==> config.mk <==
export PLATFORM = ihp-sg13g2
export DESIGN_NAME = alu_op_scheduler
export DESIGN_NICKNAME = d
export VERILOG_FILES = /design/src/rtl/alu_op_scheduler.sv
export SDC_FILE = /design/constraint.sdc
export NUM_CORES = 1
export LEC_CHECK = 0
export BUFFER_PORTS_ARGS = -buffer_cell sg13g2_buf_1
export CORE_UTILIZATION = 33
export DETAILED_ROUTE_END_ITERATION = 10
export PLACE_DENSITY = 0.59
export SLEW_MARGIN = 20
export SYNTH_ARGS = -nofsm -noshare
export SYNTH_HDL_FRONTEND = slang
export SYNTH_SLANG_ARGS = --single-unit
==> constraint.sdc <==
create_clock -name CLK -period 1.95 [get_ports CLK]
set_input_delay 0.0975 -clock CLK [delete_from_list [all_inputs] [get_ports CLK]]
set_output_delay 0.0975 -clock CLK [all_outputs]
set_load 0.05 [all_outputs]
==> src/rtl/alu_op_scheduler.sv <==
// Round-robin scheduler that shares one external registered ALU between two
// requesters and returns each result on a valid/ready response channel.
`timescale 1ns/1ps
module alu_op_scheduler #(
    parameter int unsigned WIDTH   = 32,
    parameter int unsigned ALU_LAT = 1
) (
    input  logic             CLK,
    input  logic             RST_N,
    input  logic             req0_valid,
    output logic             req0_ready,
    input  logic [WIDTH-1:0] req0_A,
    input  logic [WIDTH-1:0] req0_B,
    input  logic [2:0]       req0_Sel,
    input  logic             req1_valid,
    output logic             req1_ready,
    input  logic [WIDTH-1:0] req1_A,
    input  logic [WIDTH-1:0] req1_B,
    input  logic [2:0]       req1_Sel,
    output logic             rsp_valid,
    input  logic             rsp_ready,
    output logic             rsp_id,
    output logic [WIDTH-1:0] rsp_R,
    output logic             rsp_Z,
    output logic             rsp_err,
    output logic [WIDTH-1:0] alu_A,
    output logic [WIDTH-1:0] alu_B,
    output logic [2:0]       alu_Sel,
    input  logic [WIDTH-1:0] alu_R,
    input  logic             alu_Zflag,
    output logic             busy
);

    localparam int unsigned CNT_W = $clog2(ALU_LAT + 1);

    typedef enum logic [1:0] {
        IDLE = 2'd0,
        EXEC = 2'd1,
        RESP = 2'd2
    } state_t;

    state_t           r_state, w_state_nxt;
    logic [CNT_W-1:0] r_cnt, w_cnt_nxt;
    logic             r_last, w_last_nxt;
    logic             r_id, w_id_nxt;
    logic [WIDTH-1:0] r_alu_A, w_alu_A_nxt;
    logic [WIDTH-1:0] r_alu_B, w_alu_B_nxt;
    logic [2:0]       r_alu_Sel, w_alu_Sel_nxt;
    logic             r_rsp_valid, w_rsp_valid_nxt;
    logic [WIDTH-1:0] r_rsp_R, w_rsp_R_nxt;
    logic             r_rsp_Z, w_rsp_Z_nxt;
    logic             r_rsp_err, w_rsp_err_nxt;
    logic             r_busy, w_busy_nxt;

    logic             w_any_valid;
    logic             w_grant;
    logic             w_accept;
    logic [WIDTH-1:0] w_pay_A, w_pay_B;
    logic [2:0]       w_pay_Sel;
    logic             w_illegal;

    // Arbitration: lone requester wins; on a tie the one not served last wins
    assign w_any_valid = req0_valid | req1_valid;
    assign w_grant     = (req0_valid & req1_valid) ? ~r_last : req1_valid;
    assign w_accept    = (r_state == IDLE) & w_any_valid;
    assign req0_ready  = w_accept & ~w_grant;
    assign req1_ready  = w_accept & w_grant;
    assign w_pay_A     = w_grant ? req1_A   : req0_A;
    assign w_pay_B     = w_grant ? req1_B   : req0_B;
    assign w_pay_Sel   = w_grant ? req1_Sel : req0_Sel;
    assign w_illegal   = w_pay_Sel[2] & w_pay_Sel[1];
    assign w_busy_nxt  = (w_state_nxt != IDLE);

    // State register
    always_ff @(posedge CLK or negedge RST_N) begin
        if (!RST_N) begin
            r_state <= IDLE;
        end else begin
            r_state <= w_state_nxt;
        end
    end

    // Next-state and next-datapath logic
    always_comb begin
        w_state_nxt     = r_state;
        w_cnt_nxt       = r_cnt;
        w_last_nxt      = r_last;
        w_id_nxt        = r_id;
        w_alu_A_nxt     = r_alu_A;
        w_alu_B_nxt     = r_alu_B;
        w_alu_Sel_nxt   = r_alu_Sel;
        w_rsp_valid_nxt = r_rsp_valid;
        w_rsp_R_nxt     = r_rsp_R;
        w_rsp_Z_nxt     = r_rsp_Z;
        w_rsp_err_nxt   = r_rsp_err;
        case (r_state)
            IDLE: begin
                if (w_accept) begin
                    w_id_nxt   = w_grant;
                    w_last_nxt = w_grant;
                    if (w_illegal) begin
                        // Illegal opcode never reaches the ALU
                        w_rsp_R_nxt     = '0;
                        w_rsp_Z_nxt     = 1'b1;
                        w_rsp_err_nxt   = 1'b1;
                        w_rsp_valid_nxt = 1'b1;
                        w_state_nxt     = RESP;
                    end else begin
                        w_alu_A_nxt   = w_pay_A;
                        w_alu_B_nxt   = w_pay_B;
                        w_alu_Sel_nxt = w_pay_Sel;
                        w_cnt_nxt     = CNT_W'(ALU_LAT);
                        w_state_nxt   = EXEC;
                    end
                end
            end
            EXEC: begin
                if (r_cnt == '0) begin
                    w_rsp_R_nxt     = alu_R;
                    w_rsp_Z_nxt     = alu_Zflag;
                    w_rsp_err_nxt   = 1'b0;
                    w_rsp_valid_nxt = 1'b1;
                    w_state_nxt     = RESP;
                end else begin
                    w_cnt_nxt = r_cnt - CNT_W'(1);
                end
            end
            RESP: begin
                if (rsp_ready) begin
                    w_rsp_valid_nxt = 1'b0;
                    w_state_nxt     = IDLE;
                end
            end
            default: begin
                w_state_nxt = IDLE;
            end
        endcase
    end

    // Datapath and output registers
    always_ff @(posedge CLK or negedge RST_N) begin
        if (!RST_N) begin
            r_cnt       <= '0;
            r_last      <= 1'b1;
            r_id        <= 1'b0;
            r_alu_A     <= '0;
            r_alu_B     <= '0;
            r_alu_Sel   <= '0;
            r_rsp_valid <= 1'b0;
            r_rsp_R     <= '0;
            r_rsp_Z     <= 1'b0;
            r_rsp_err   <= 1'b0;
            r_busy      <= 1'b0;
        end else begin
            r_cnt       <= w_cnt_nxt;
            r_last      <= w_last_nxt;
            r_id        <= w_id_nxt;
            r_alu_A     <= w_alu_A_nxt;
            r_alu_B     <= w_alu_B_nxt;
            r_alu_Sel   <= w_alu_Sel_nxt;
            r_rsp_valid <= w_rsp_valid_nxt;
            r_rsp_R     <= w_rsp_R_nxt;
            r_rsp_Z     <= w_rsp_Z_nxt;
            r_rsp_err   <= w_rsp_err_nxt;
            r_busy      <= w_busy_nxt;
        end
    end

    assign rsp_valid = r_rsp_valid;
    assign rsp_id    = r_id;
    assign rsp_R     = r_rsp_R;
    assign rsp_Z     = r_rsp_Z;
    assign rsp_err   = r_rsp_err;
    assign alu_A     = r_alu_A;
    assign alu_B     = r_alu_B;
    assign alu_Sel   = r_alu_Sel;
    assign busy      = r_busy;

endmodule
==> run summary <==
The total negative slack came out at 0 ns. The global-route wire length before repair is 33.8 mm. The critical-path maximum fanout is 8. The signed area change from the synthesized netlist to the final layout is 35.1%. The buffer depth of the longest clock path came out at 2. Across the run, the number of max-cap violations was 0. The number of global-route vias before repair came out at 4620.

The worst IR drop on VDD came out at roughly 11 mV. The number of setup buffers added after CTS is 0. The worst path arrival time is between 1.5 and 2 ns. Of the cells placed in the final design, the portion with a size suffix greater than 1 is 0.0495. The first detailed-routing pass took 4 iterations. In the synthesized netlist the dominant register cell turns out to be sg13g2_dfrbpq_1.

The path with the worst hold slack has its endpoint at busy$_DFF_PN0_. The H-tree generated during clock tree synthesis spans 4 levels. The leakage dissipation is 1040 nW.

Detailed routing inserted a total of a little over 4000 vias. The length in cells of the worst reg-to-reg path is 6. The tree is rooted in a sg13g2_buf_8. The number of storage elements in the synthesis netlist is 108. The total global routing track utilization came out at 0.0730.

The reg-to-reg endpoint is alu_B[22]$_DFFE_PN0P_. The detail-routed net length per standard cell is 29.4 um. The sequential cell area fraction in the yosys report is 0.567. For the pin with the worst max-slew slack, the measured transition is 0.272 ns. The count of buffering cells on the critical path with inverters included is 2. The number of remaining DRC errors came out at 0. The cell area that synthesis handed to floorplanning was 9340 um^2. The flow ran to the end, but the final reports show violations. The tap cell count is 0. The setup path with the least slack is of type flip-flop to flip-flop. Yosys instantiated no cell more often than sg13g2_mux2_1. Setup repair after global routing left no endpoint under its margin. For this run, the number of Yosys warnings is 1. The number of pins with negative max-slew slack in the final report is 0.

The number of top-level pins came out at about 280. For this configuration, the core starts out at a cell density of 0.335. The total power divided by cell area is between 800 and 900 nW/um^2. The type of the most critical hold path is input port to flip-flop. The clock latency reported for the late side of the worst-skew pair is ~0.30 ns.

The detailed placement HPWL is 18.4 mm. The worst setup path is captured at a flip-flop. The cell count of the worst hold path came out at 3. The total number of placement rows came out at 44.

Summing all non-filler instances in the final layout gives an area of 12600 um^2. The startpoint type of the worst setup path is a flip-flop. TritonCTS built the clock tree. Once placement finished, the instance area stood at between 10000 and 15000 um^2. Synthesis produced a netlist with a net count of approximately 580.

The hold violation total from the final report was 0. The number of antenna-violating nets in the routed design came out at 0. The biggest area contributor in the post-synthesis netlist is sg13g2_dfrbpq_1. The number of inserted filler cells in the final layout is ~1600.

The share of synthesized area in the top cell type comes to 0.567. The family with the most delay on the worst path is simple AND/OR/NAND/NOR gates. The chip height is 203 um. The netlist uses 25 different library cells. Input and output buffers added on the ports amount to 277. The number of clock buffers added by TritonCTS is 17.

Yosys attributes the largest share of cell area to sg13g2_dfrbpq_1 (57%), sg13g2_mux2_1 (24%), sg13g2_nand2_1 (5.4%), sg13g2_o21ai_1 (3.5%), sg13g2_buf_16 (2.4%). The slack of the worst reg-to-reg path came out at 0.40 ns. The clock transition at the registers of the reported paths came out at 0.03 ns. The count of mapped cells out of synthesis is 405. Each instance of the synthesized netlist takes up on average around 23 um^2. The post-route clock skew came out at approximately 0.012 ns. The maximum cell stage delay along the critical path is 0.30 ns. The largest net degree at the start of global routing is 17.

The total number of clock tree sinks is 108. Walking the worst path, the cells encountered are nor2_2 -> nor2b_2 -> and3_1 -> buf_2 -> buf_1 -> mux2_1. The setup violation total in the final timing report came out at 0. The number of max-fanout violations in the final report is 1. The final global-route overflow total came out at 0. The worst path setup slack after routing came out at 0.401 ns. The final cell count without fillers came out at 767. The number of antenna violations at the first check in global routing is 0.

The final RePlAce weighted congestion came out at 0.608. Counting I/O delays and the setup requirement, the final critical path takes 1.55 ns. Counting instances in the post-synthesis netlist gives the leading cell types as sg13g2_mux2_1 (125), sg13g2_dfrbpq_1 (108), sg13g2_nand2_1 (69). From left edge to right edge, the die measures 203 um. Dividing the final minimum period by the clock period gives 0.794.

The via-per-instance ratio is about 5.4. The floorplan step defined a die boundary enclosing 41300 um^2. The startpoint of the most critical hold path is rsp_ready. The required time reported for the critical path endpoint is between 2 and 2.5 ns. After detailed routing, the total wire length is 22.6 mm. Measured against its own limit, the worst slew margin works out to 0.892. The startpoint identified for the worst register-to-register timing path is r_state[0]$_DFF_PN0_.

The cell count after placement came out at 714. The violation count after the first detailed-route iteration is 157. The checks that failed: max-fanout violations.

The diode insertion count for antenna repair came out at 0. For this run, the post-layout net count is 937. The floorplan step defined a core boundary enclosing roughly 28000 um^2. Among all stages on the critical path, the largest delay is contributed by sg13g2_and3_1. The pre-CTS worst setup slack came out at 0.350 ns. Derived from the worst setup path, the maximum achievable clock frequency is 0.646 GHz.
==> routing by layer <==
| metal | global-route usage | wire length (um) |
|---|---|---|
| Metal5 | 0 | 0 |
| Metal2 | 0.182 | 11900 |
| Metal3 | 0.117 | 10400 |
| Metal4 | 0 | 281 |
==> area by class of cell <==
type	count	area, um^2	area share
flip-flops and latches	108	5290	0.419
clock buffers	17	749	0.0594
repair buffers	368	3000	0.237
clock inverters	4	21.8	0.00173
inverters	3	16.3	0.00129
multi-input cells	267	3540	0.281
==> state kept, by name (all words and copies together), names as in the netlist <==
register,flops
alu_A,32
alu_B,32
rsp_R,32
alu_Sel,3
r_state,2
busy,1
r_cnt,1
r_last,1
rsp_Z,1
rsp_err,1
rsp_id,1
rsp_valid,1
==> worst max path at each step <==
stage / slack [ns] / start / cells past startpoint / end
global placement: 0.39 / r_state[0]$_DFF_PN0_ / 6 / alu_B[24]$_DFFE_PN0P_
detailed placement: 0.35 / r_state[0]$_DFF_PN0_ / 6 / alu_B[24]$_DFFE_PN0P_
CTS: 0.36 / r_state[0]$_DFF_PN0_ / 6 / alu_B[24]$_DFFE_PN0P_
finish: 0.40 / r_state[0]$_DFF_PN0_ / 6 / alu_B[22]$_DFFE_PN0P_
floorplan: 0.69 / r_last$_DFFE_PN1P_ / 7 / rsp_id$_DFFE_PN0P_
global route: 0.28 / r_state[0]$_DFF_PN0_ / 6 / alu_B[24]$_DFFE_PN0P_
==> tightest hold or removal path, cell delays in order <==
cell	delay [ns]
sg13g2_buf_1	0.08
sg13g2_or2_1	0.08
sg13g2_a22oi_1	0.05
==> cell families (layout without fill, tap and decap cells) <==
kind of cell	Yosys count	in the layout	synth area share
simple gates	89	89	0.0750
compound gates	47	47	0.0486
buf+inv	30	392	0.0540
mux	131	131	0.256
flops	108	108	0.567
==> power breakdown <==
| part | internal, W | total [W] | switching, W |
|---|---|---|---|
| registers | 0.00445 | 0.00479 | 0.000333 |
| clock network | 0.00123 | 0.00185 | 0.000618 |
| logic | 0.00134 | 0.00402 | 0.00268 |
| total | 0.00703 | 0.0107 | 0.00363 |
==> per-stage QoR <==
| step | hold slack (ns) | util | total power (W) |
|---|---|---|---|
| floorplan | 0.193 | - | 0.00795 |
| global placement | 0.254 | 0.406 | 0.00880 |
| detailed placement | 0.257 | 0.406 | 0.00885 |
| CTS | 0.0371 | 0.453 | 0.0108 |
| global route | 0.0402 | 0.453 | 0.0111 |
| finish | 0.0519 | 0.453 | 0.0107 |
==> layout by cell type (no fill, tap or decap) <==
master	instances
sg13g2_a21o_1	6
sg13g2_a21oi_1	2
sg13g2_a22oi_1	3
sg13g2_and2_1	1
sg13g2_and3_1	1
sg13g2_buf_1	325
sg13g2_buf_16	16
sg13g2_buf_2	10
sg13g2_buf_8	2
sg13g2_dfrbpq_1	108
sg13g2_dlygate4sd3_1	32
sg13g2_inv_1	7
sg13g2_mux2_1	125
sg13g2_mux2_2	6
sg13g2_nand2_1	69
sg13g2_nand2b_1	4
sg13g2_nand2b_2	1
sg13g2_nand3_1	1
sg13g2_nand3b_1	2
sg13g2_nand4_1	1
sg13g2_nor2_1	4
sg13g2_nor2_2	2
sg13g2_nor2b_2	1
sg13g2_o21ai_1	36
sg13g2_or2_1	2
==> what timing repair did <==
| action | CTS | global route |
|---|---|---|
| hold buffers | 32 | 0 |
| hold endpoints to repair | 32 | 0 |
| gates resized for setup | 0 | 0 |
| endpoints found under the setup margin | 0 | 0 |
Note: power is estimated with default switching activity, not from simulation.
